$ cat config.mk
export PLATFORM = ihp-sg13g2
export DESIGN_NAME = muldiv_unit
export DESIGN_NICKNAME = d
export VERILOG_FILES = /design/src/rtl/muldiv_unit.sv
export SDC_FILE = /design/constraint.sdc
export NUM_CORES = 1
export LEC_CHECK = 0
export ABC_AREA = 1
export BUFFER_PORTS_ARGS = -buffer_cell sg13g2_buf_2
export CAP_MARGIN = 10
export CORE_MARGIN = 20
export CORE_UTILIZATION = 60
export DETAILED_ROUTE_END_ITERATION = 8
export GPL_TIMING_DRIVEN = 1
export PLACE_DENSITY = 0.8
export SLEW_MARGIN = 40
export SYNTH_ARGS = -nofsm -noshare
export SYNTH_HDL_FRONTEND = slang
export SYNTH_SLANG_ARGS = --single-unit
$ cat constraint.sdc
create_clock -name clk -period 8.55 [get_ports clk]
set_input_delay 0 -clock clk [delete_from_list [all_inputs] [get_ports clk]]
set_output_delay 0 -clock clk [all_outputs]
set_load 0.01 [all_outputs]
$ cat src/rtl/muldiv_unit.sv
// Iterative RV32M multiply/divide unit: 32 shift-add or restoring shift-subtract
// iterations plus one sign fix-up cycle, one operation in flight.
module muldiv_unit #(
  parameter int WORDSIZE = 32,
  parameter int ADDRSIZE = 5
) (
  input  logic                clk,
  input  logic                reset,
  input  logic                start,
  input  logic [2:0]          funct3,
  input  logic [WORDSIZE-1:0] rs1Data,
  input  logic [WORDSIZE-1:0] rs2Data,
  input  logic [ADDRSIZE-1:0] rdAddr,
  output logic                busy,
  output logic                done,
  output logic [WORDSIZE-1:0] writeData,
  output logic [ADDRSIZE-1:0] writeReg,
  output logic                regWrite
);

  localparam int CW = $clog2(WORDSIZE);

  typedef enum logic [1:0] {IDLE, CALC, FIX} state_t;

  state_t                state, stateNext;
  logic [CW-1:0]         counter;
  logic [2:0]            opSel;
  logic [ADDRSIZE-1:0]   rdLatch;
  logic [WORDSIZE-1:0]   opA, opB, accHi, accLo;
  logic                  negRes, negRem, divZero;

  logic                  signed1, signed2, neg1, neg2;
  logic [WORDSIZE-1:0]   mag1, mag2;
  logic [WORDSIZE:0]     mulSum, divShift;
  logic                  divFits;
  logic [WORDSIZE-1:0]   divDiff;
  logic [2*WORDSIZE-1:0] prodMag, prodFix;
  logic [WORDSIZE-1:0]   quoFix, remFix, result;

  // Operand magnitudes and signs, captured only on the accepting edge.
  always_comb begin
    signed1 = (funct3 == 3'd1) || (funct3 == 3'd2) || (funct3 == 3'd4) || (funct3 == 3'd6);
    signed2 = (funct3 == 3'd1) || (funct3 == 3'd4) || (funct3 == 3'd6);
    neg1    = signed1 && rs1Data[WORDSIZE-1];
    neg2    = signed2 && rs2Data[WORDSIZE-1];
    mag1    = neg1 ? -rs1Data : rs1Data;
    mag2    = neg2 ? -rs2Data : rs2Data;
  end

  // Multiply: {accHi,accLo} is the product register with the multiplier in accLo.
  // Divide: accHi is the partial remainder, accLo shifts dividend out and quotient in.
  always_comb begin
    mulSum   = {1'b0, accHi} + (accLo[0] ? {1'b0, opA} : '0);
    divShift = {accHi, accLo[WORDSIZE-1]};
    divFits  = divShift >= {1'b0, opB};
    divDiff  = divShift[WORDSIZE-1:0] - opB;
  end

  always_comb begin
    prodMag = {accHi, accLo};
    prodFix = negRes ? -prodMag : prodMag;
    // A zero divisor yields all-ones regardless of operand signs.
    quoFix  = divZero ? '1 : (negRes ? -accLo : accLo);
    remFix  = negRem ? -accHi : accHi;
    case (opSel)
      3'd0:                result = prodFix[WORDSIZE-1:0];
      3'd1, 3'd2, 3'd3:    result = prodFix[2*WORDSIZE-1:WORDSIZE];
      3'd4, 3'd5:          result = quoFix;
      default:             result = remFix;
    endcase
  end

  always_comb begin
    stateNext = state;
    case (state)
      IDLE:    if (start) stateNext = CALC;
      CALC:    if (counter == CW'(WORDSIZE - 1)) stateNext = FIX;
      FIX:     stateNext = IDLE;
      default: stateNext = IDLE;
    endcase
  end

  assign busy = (state != IDLE);

  always_ff @(posedge clk) begin
    if (!reset) state <= IDLE;
    else        state <= stateNext;
  end

  always_ff @(posedge clk) begin
    if (!reset) begin
      counter   <= '0;
      opSel     <= '0;
      rdLatch   <= '0;
      opA       <= '0;
      opB       <= '0;
      accHi     <= '0;
      accLo     <= '0;
      negRes    <= 1'b0;
      negRem    <= 1'b0;
      divZero   <= 1'b0;
      done      <= 1'b0;
      regWrite  <= 1'b0;
      writeData <= '0;
      writeReg  <= '0;
    end else begin
      done     <= 1'b0;
      regWrite <= 1'b0;
      case (state)
        IDLE: if (start) begin
          opSel   <= funct3;
          rdLatch <= rdAddr;
          opA     <= mag1;
          opB     <= mag2;
          accHi   <= '0;
          accLo   <= funct3[2] ? mag1 : mag2;
          negRes  <= neg1 ^ neg2;
          negRem  <= neg1;
          divZero <= (rs2Data == '0);
          counter <= '0;
        end
        CALC: begin
          counter <= counter + CW'(1);
          if (opSel[2]) begin
            accHi <= divFits ? divDiff : divShift[WORDSIZE-1:0];
            accLo <= {accLo[WORDSIZE-2:0], divFits};
          end else begin
            accHi <= mulSum[WORDSIZE:1];
            accLo <= {mulSum[0], accLo[WORDSIZE-1:1]};
          end
        end
        FIX: begin
          writeData <= result;
          writeReg  <= rdLatch;
          done      <= 1'b1;
          regWrite  <= (rdLatch != '0);
        end
        default: ;
      endcase
    end
  end

endmodule

==> results.cfg, run 1 <==
[outcome]
status = finished, violations left
violations = max-fanout violations

[die]
core_area_um2 = 44400
start_util_pct = 61.8
dieArea_um2 = 64400
rows = 55
n_tap_cell = 0
die_h_um = 254
die_w_um = 254
num_io_pins = 115

[worst_setup_path]
cpLargestDelayFamily = simple AND/OR/NAND/NOR gates
slowest_delay_ns = 0.40
critPathLaunchType = input pin
slowest_stage = dlygate4sd3_1
crit_fanout = 4
critPathArrivalTime_ns = 4.65
cp_num_buf_inv = 7
cp-end-kind = flop
crit_type = input pin to flop
cpMostUsedCell = nor2_1
worstPathRequired_ns = 8.74

[yosys]
synth_xor_area_share_pct = 6.40
netlist_area_um2 = 27400
synth.largest_area_cell = dfrbpq_1
syn-instance-count = 2330
synth.area.mux_share_pct = 0
synth_most_common_cell = nand2_1
synthTopCellsByCount = 376 x nand2_1, 332 x o21ai_1, 289 x a21oi_1, 265 x inv_1, 195 x nor2_1
ys_types = 32
yosysSeqAreaShare_pct = 33.0
synthSimpleGateAreaFrac_pct = 26.3
yosysWarnings = 1
synth_compound_area_share_pct = 24.1
netlist.area_leader.share_pct = 33.0
ys.flop_type = dfrbpq_1
ys_seq_elements = 185
synth_comb_area_leader = simple AND/OR/NAND/NOR gates
synth.avg_cell_area_um2 = 11.8
synthTopCellsByArea = dfrbpq_1 33%, o21ai_1 11%, nand2_1 9.9%

[sta]
rsz0062_at_grt = no
setup_slack_ns = 4.09
drv_slew = 0
period_minus_slack_ns = 4.46
finalCritPeriodShare_pct = 52.2
setup_viol = 0
drv_fanout = 1
tns_ns = 0
hold_violations = 0
worstMarginPinSlew_ns = 0.547
finalClockSkew_ns = 0.00843
fmax_mhz = 224
maxSlewHeadroom_pct = 78.2

[drt]
drtAntennaViolNets = 0
drc = 0
route.detailed.wl_per_inst_um = 25.9
drt_first_pass_iters = 5
metal3_length_um = 35200
vias = 17200
drt_iter0_markers = 1350
metal4_length_um = 5640
routed_wl_um = 71500
via_per_inst = 6.24
wl_metal2_um = 30500

[placement]
gp_congestion = 0.544
dp_hpwl_um = 56700
pre_cts_ws_ns = 4.61
numPortBuffers = 114

[global_routing]
grt_antenna_before_repair = 0
grt_max_degree = 17
grt_pass1_vias = 16200
gr-usage-all-layers_pct = 14.3
grt_pass1_wl_um = 109000
overflow = 0

[layout]
final.fill_count = 2146
drive_above_1_share_pct = 7.20
diodes = 0
syn2layout_area_growth_pct = 19.0
layout.nets = 2833

[power]
p_per_area_nw_per_um2 = 78.5
switching_share_pct = 24.2
p_seq_share_pct = 49.1
p_comb_share_pct = 17.6
intPower_mw = 1.94
vdd_ir_drop_max_mv = 4.51
p_clk_share_pct = 33.4
power.total_mw = 2.56
p_switching_mw = 0.620
p_leak_nw = 915

[clock_tree]
clkTransAtPathRegs_ns = 0.03
post-cts-setup-buffers = 0
cts_tree = built
worst_skew_pair.late_latency_ns = 0.38
clock_path_buffers = 3
cts_root_buf = buf_8
post_cts_resized = 0
h-tree-depth = 5
cts_sinks = 185
cts_made_buffers = 49

[run]
drv_cap = 0

[worst_hold_path]
min_path_type = input pin to flop
state kept, by name, summed over array words and instances, names as in the netlist:
name       count
accHi         32
accLo         32
counter        5
divZero        1
done           1
negRem         1
negRes         1
opA           32
opB           32
opSel          3
rdLatch        5
regWrite       1
state          2
writeData     32
writeReg       5
worst register-to-register path: cells and delay by family (launching register included):
| family | cells | stage delay (ns) |
|---|---|---|
| compound gates | 6 | 0.90 |
| buf+inv | 4 | 0.17 |
| flops | 1 | 0.23 |
| simple gates | 22 | 2.75 |
cell usage in the layout (no fill, tap or decap), types with 16 or more instances in the layout:
cell type / count
nand3_1: 97
nand2b_1: 51
nor2_1: 195
buf_2: 114
buf_16: 16
buf_8: 33
nor3_1: 74
nor2b_1: 24
tiehi: 185
buf_1: 164
dfrbpq_1: 185
o21ai_1: 332
nand2_1: 376
a21oi_1: 289
dlygate4sd3_1: 85
inv_1: 272
xor2_1: 31
xnor2_1: 90
a221oi_1: 49
area by class of cell:
type	instances	area [µm²]	area share, %
Clock buffer	49	1500	4.61
Sequential cell	185	9060	27.8
Multi-Input combinational cell	1701	15600	47.7
Timing Repair Buffer	363	3610	11.1
Clock inverter	7	38.1	0.117
Tie cell	185	1340	4.11
Inverter	273	1500	4.61
power groups by stage:
stage | Clock (mW) | Sequential (mW) | Combinational [mW]
finish | 0.855 | 1.26 | 0.451
global route | 0.888 | 1.26 | 0.493
CTS | 0.850 | 1.26 | 0.435
detailed placement | 0 | 1.27 | 0.405
global placement | 0 | 1.27 | 0.396
floorplan | 0 | 1.25 | 0.294
through the flow:
| step | cell area, µm² | std cells | util [%] | hold WS [ns] |
|---|---|---|---|---|
| floorplan | 28800 | 2514 | - | 0.0994 |
| global placement | 29700 | 2622 | 66.9 | 0.176 |
| detailed placement | 29700 | 2622 | 66.9 | 0.182 |
| CTS | 32700 | 2763 | 73.5 | 0.0320 |
| global route | 32700 | 2763 | 73.5 | 0.0618 |
| finish | 32700 | 2763 | 73.5 | 0.0736 |
worst paths after layout:
path                              start                    endpoint  slack [ns]  depth (start not counted)
setup / recovery             rs2Data[0]      accLo[31]$_SDFFE_PN0P_        4.09                         36
hold / removal                funct3[2]      accLo[24]$_SDFFE_PN0P_        0.07                          4
setup reg to reg  accLo[0]$_SDFFE_PN0P_  writeData[30]$_SDFFE_PN0P_        4.39                         32
hold reg to reg    opA[22]$_SDFFE_PN0P_        opA[22]$_SDFFE_PN0P_        0.29                          2
logic make-up after synthesis:
family                    after synthesis
other                                   1
buffers and inverters                 443
DFF                                   185
xor gates and xnor gates              121
AOI/OAI and AO/OA                     693
and+or+nand+nor                       887
metal layers:
layer	global-route usage, %	vias to the layer above	share of wire, %
Metal2	31.9	7807	43
Metal3	25.1	893	49
Metal5	0	-	0.23
Metal4	0.892	19	7.9
Metal1	-	8510	-
timing repair:
item,4_1_cts,5_1_grt
hold endpoints to repair,97,0
endpoints found under the setup margin,0,0
hold buffers,85,0
No activity file was read; power rests on OpenSTA's default activity.
==> inputs of run 2 (changes only) <==
- CORE_UTILIZATION: 60 -> 56
- PLACE_DENSITY: 0.8 -> 0.79
- clock period: 8.55 -> 3.9 ns (I/O delays scaled with it)
==> results.cfg, run 2 (synthesis results as in run 1) <==
[sta]
maxSlewHeadroom_pct = 72.8
period_minus_slack_ns = 3.75
timing.hold.ws_ns = 0.172
finalCritPeriodShare_pct = 96.1
finalClockSkew_ns = 0.00684
hold_violations = 0
fmax_mhz = 267
worstMarginPinSlew_ns = 0.682
setup_viol = 0
drv_slew = 0
drv_fanout = 1

[outcome]
violations = max-fanout violations
status = finished, violations left

[worst_hold_path]
min_path_type = input pin to flop
hp-start = rdAddr[4]
min_path_cells = 4
whs_endpoint = rdLatch[4]$_SDFFE_PN0P_

[worst_setup_path]
worstPathRequired_ns = 4.15
critPathArrivalTime_ns = 3.99
reg2regPathDepth = 32
cp-end-kind = flop
r2r_slack_ns = 0.15
slowest_stage = dfrbpq_2
crit_fanout = 6
timing.rr.end = writeData[22]$_SDFFE_PN0P_
cpMostUsedCell = nor2_2
slowest_delay_ns = 0.21
crit_type = flop to flop
reg2reg_from = accLo[0]$_SDFFE_PN0P_
critPathLaunchType = flop

[power]
p_per_area_nw_per_um2 = 171
p_leak_nw = 1090
p_comb_share_pct = 18.0
p_switching_mw = 1.35
p_seq_share_pct = 49.0
switching_share_pct = 24.1
p_clk_share_pct = 33.0
vdd_ir_drop_max_mv = 2.99
intPower_mw = 4.27

[drt]
vias = 17400
routed_wl_um = 72000
drt_first_pass_iters = 8
drc = 0
drtAntennaViolNets = 0
via_per_inst = 6.22
route.detailed.wl_per_inst_um = 25.7
drt_iter0_markers = 1398

[layout]
drive_above_1_share_pct = 7.83
diodes = 0
final_common_cell = nand2_1
syn2layout_area_growth_pct = 20.2
layout.nets = 2867
design_area_um2 = 33000
final_cell_mix = 374 x nand2_1, 332 x o21ai_1, 287 x a21oi_1
final.fill_count = 2451

[placement]
gp_congestion = 0.544
placed_area_um2 = 29700
dp_hpwl_um = 57000
numPortBuffers = 114

[clock_tree]
cts_sinks = 185
cts_tree = built
h-tree-depth = 5
clkTransAtPathRegs_ns = 0.03
worst_skew_pair.late_latency_ns = 0.38
cts_root_buf = buf_8
clock_path_buffers = 3
cts_made_buffers = 49

[global_routing]
grt_pass1_vias = 16400
grt_pass1_wl_um = 109000
overflow = 0
gr-usage-all-layers_pct = 13.5
grt_antenna_before_repair = 0
grt_max_degree = 17

[die]
start_util_pct = 57.7
dieArea_um2 = 68300
die_h_um = 261
rows = 57
num_io_pins = 115
core_area_um2 = 47600
n_tap_cell = 0
die_w_um = 261

[run]
drv_cap = 0
## run 2: area by class of cell
| type | instances | area [µm²] | area share [%] |
|---|---|---|---|
| Tie cell | 185 | 1340 | 4.07 |
| Multi-Input combinational cell | 1701 | 15600 | 47.4 |
| Inverter | 273 | 1510 | 4.57 |
| Timing Repair Buffer | 397 | 3890 | 11.8 |
| Clock inverter | 7 | 38.1 | 0.116 |
| Clock buffer | 49 | 1500 | 4.56 |
| Sequential cell | 185 | 9060 | 27.5 |
## run 2: critical path: cells and delay by family (launching register included)
kind	cells	cell delay (ns)
xor gates and xnor gates	1	0.11
DFF	1	0.21
AOI/OAI and AO/OA	5	0.62
and+or+nand+nor	22	2.52
buffers and inverters	4	0.16
## run 2: how the worst max path moves through the flow
| stage | from | end |
|---|---|---|
| global route | accLo[0]$_SDFFE_PN0P_ | writeData[22]$_SDFFE_PN0P_ |
| global placement | rs1Data[1] | accLo[31]$_SDFFE_PN0P_ |
| detailed placement | accLo[0]$_SDFFE_PN0P_ | writeData[19]$_SDFFE_PN0P_ |
| CTS | accLo[0]$_SDFFE_PN0P_ | writeData[23]$_SDFFE_PN0P_ |
| floorplan | accLo[0]$_SDFFE_PN0P_ | writeData[31]$_SDFFE_PN0P_ |
| finish | accLo[0]$_SDFFE_PN0P_ | writeData[22]$_SDFFE_PN0P_ |
## run 2: what timing repair did
item,in CTS,in global routing
setup endpoints to repair,0,39
hold buffers,84,0
endpoints found under the hold margin,95,0
setup buffers,0,35
resized for setup,0,21
## run 2: power by group through the flow
stage / logic (mW) / registers, mW / clock network, mW
after floorplan: 0.643 / 2.74 / 0
after global placement: 0.872 / 2.78 / 0
after detailed placement: 0.890 / 2.78 / 0
after CTS: 0.953 / 2.76 / 1.86
after global routing: 1.10 / 2.76 / 1.94
final: 1.01 / 2.76 / 1.86
## run 2: through the flow
stage | setup TNS [ns] | power [mW] | utilization, % | std cells | worst slack, ns
3_5_place_dp | 0 | 3.67 | 62.5 | 2622 | 0.300
6_report | 0 | 5.63 | 69.3 | 2797 | 0.153
2_1_floorplan | 0 | 3.39 | - | 2514 | 0.946
4_1_cts | 0 | 5.57 | 68.6 | 2762 | 0.187
5_1_grt | -0.934 | 5.81 | 69.3 | 2797 | -0.126
3_3_place_gp | 0 | 3.65 | 62.5 | 2622 | 0.414
## run 2: routing by layer
metal	wire length, µm	track usage [%]	vias to the layer above
Metal2	31100	30.3	7851
Metal4	5480	0.485	15
Metal3	35300	23.8	940
Metal1	-	-	8589
Metal5	109	0	-
==> inputs of run 3 (changes only) <==
- PLACE_DENSITY: 0.79 -> default
- PLACE_DENSITY_LB_ADDON: default -> 0.12
==> results.cfg, run 3 (synthesis results as in run 1) <==
[clock_tree]
cts_made_buffers = 49
cts_sinks = 185
worst_skew_pair.late_latency_ns = 0.38
clock_path_buffers = 3
clkTransAtPathRegs_ns = 0.03
cts_tree = built
h-tree-depth = 5
cts_root_buf = buf_8

[placement]
gp_congestion = 0.551
dp_cells = 2621
dp_hpwl_um = 57000
placed_area_um2 = 29700
numPortBuffers = 114

[drt]
drc = 0
routed_wl_um = 75100
drt_first_pass_iters = 5
via_per_inst = 6.24
metal3_length_um = 36700
route.detailed.wl_per_inst_um = 26.4
vias = 17800
metal4_length_um = 6270
wl_metal2_um = 32000
drtAntennaViolNets = 0
drt_iter0_markers = 1483

[die]
core_area_um2 = 47600
n_tap_cell = 0
dieArea_um2 = 68300
start_util_pct = 57.7
num_io_pins = 115
die_h_um = 261
die_w_um = 261
rows = 57

[sta]
setup_viol = 0
drv_fanout = 1
fmax_mhz = 259
finalClockSkew_ns = 0.00876
drv_slew = 0
finalCritPeriodShare_pct = 99.2
hold_violations = 0
worstMarginPinSlew_ns = 0.743
period_minus_slack_ns = 3.87
maxSlewHeadroom_pct = 70.4

[run]
drv_cap = 0

[layout]
fin_cells = 2847
final_cell_mix = 373 x nand2_1, 332 x o21ai_1, 285 x a21oi_1
final.fill_count = 2405
final_common_cell = nand2_1
layout.nets = 2917
design_area_um2 = 33400
drive_above_1_share_pct = 8.36
diodes = 0
syn2layout_area_growth_pct = 21.8

[worst_setup_path]
critPathLaunchType = flop
slowest_stage = dfrbpq_2
cpLargestDelayFamily = buffers and inverters
cp_num_buf_inv = 40
reg2reg_from = accLo[0]$_SDFFE_PN0P_
crit_fanout = 8
critPathArrivalTime_ns = 4.12
cpMostUsedCell = buf_1
slowest_delay_ns = 0.22
worstPathRequired_ns = 4.15
startpoint = accLo[0]$_SDFFE_PN0P_
crit_type = flop to flop
cp-end-kind = flop

[worst_hold_path]
hp-start = rdAddr[0]
min_path_type = input pin to flop

[power]
p_leak_nw = 1070
p_per_area_nw_per_um2 = 170
vdd_ir_drop_max_mv = 9.73

[global_routing]
grt_antenna_before_repair = 0
grt_pass1_wl_um = 109000
grt_pass1_vias = 16100
gr-usage-all-layers_pct = 13.6
overflow = 0
grt_max_degree = 17

[outcome]
violations = max-fanout violations
status = finished, violations left
## run 3: final timing paths
check,to,slack [ns],cells after the start
hold / removal,rdLatch[0]$_SDFFE_PN0P_,0.17,4
hold reg to reg,opA[19]$_SDFFE_PN0P_,0.29,2
setup / recovery,writeData[4]$_SDFFE_PN0P_,0.03,47
setup reg to reg,writeData[4]$_SDFFE_PN0P_,0.03,47
## run 3: per-stage QoR
stage          total power [mW]  hold WS (ns)  setup TNS (ns)  util (%)  setup slack, ns
5_1_grt                    5.88         0.143          -0.801      70.3           -0.136
3_5_place_dp               3.67         0.173               0      62.5            0.141
6_report                   5.69         0.172               0      70.3           0.0325
4_1_cts                    5.59         0.150               0      68.7           0.0375
3_3_place_gp               3.65         0.178               0      62.5            0.333
2_1_floorplan              3.39        0.0994               0         -            0.946
## run 3: routing by layer
metal   global-route usage [%]  part of all wire [%]  up-vias
Metal1                       -                     -     8697
Metal2                    30.1                    43     8036
Metal3                    24.3                    49      987
Metal4                   0.517                   8.3       36
Metal5                       0                  0.30        -
## run 3: cell type report
| type | count | area, µm² | share of cell area (%) |
|---|---|---|---|
| multi-input combinational | 1701 | 15700 | 47.0 |
| sequential | 185 | 9070 | 27.1 |
| timing repair buffer | 447 | 4270 | 12.8 |
| inverter | 273 | 1510 | 4.52 |
| clock buffer | 49 | 1500 | 4.50 |
| tie | 185 | 1340 | 4.02 |
| clock inverter | 7 | 38.1 | 0.114 |
## run 3: power breakdown
part,internal (mW),switching (mW)
logic,0.374,0.680
registers,2.70,0.0611
clock network,1.22,0.651
## run 3: timing repair
action,4_1_cts,5_1_grt
hold buffers,87,0
endpoints found under the setup margin,0,67
setup buffers,0,84
resized for setup,0,36
hold endpoints to repair,108,0
## run 3: worst min-delay path, stage by stage
cell and delay (ns):
dlygate4sd3_1 0.36, buf_2 0.08, nand2_1 0.04, o21ai_1 0.04
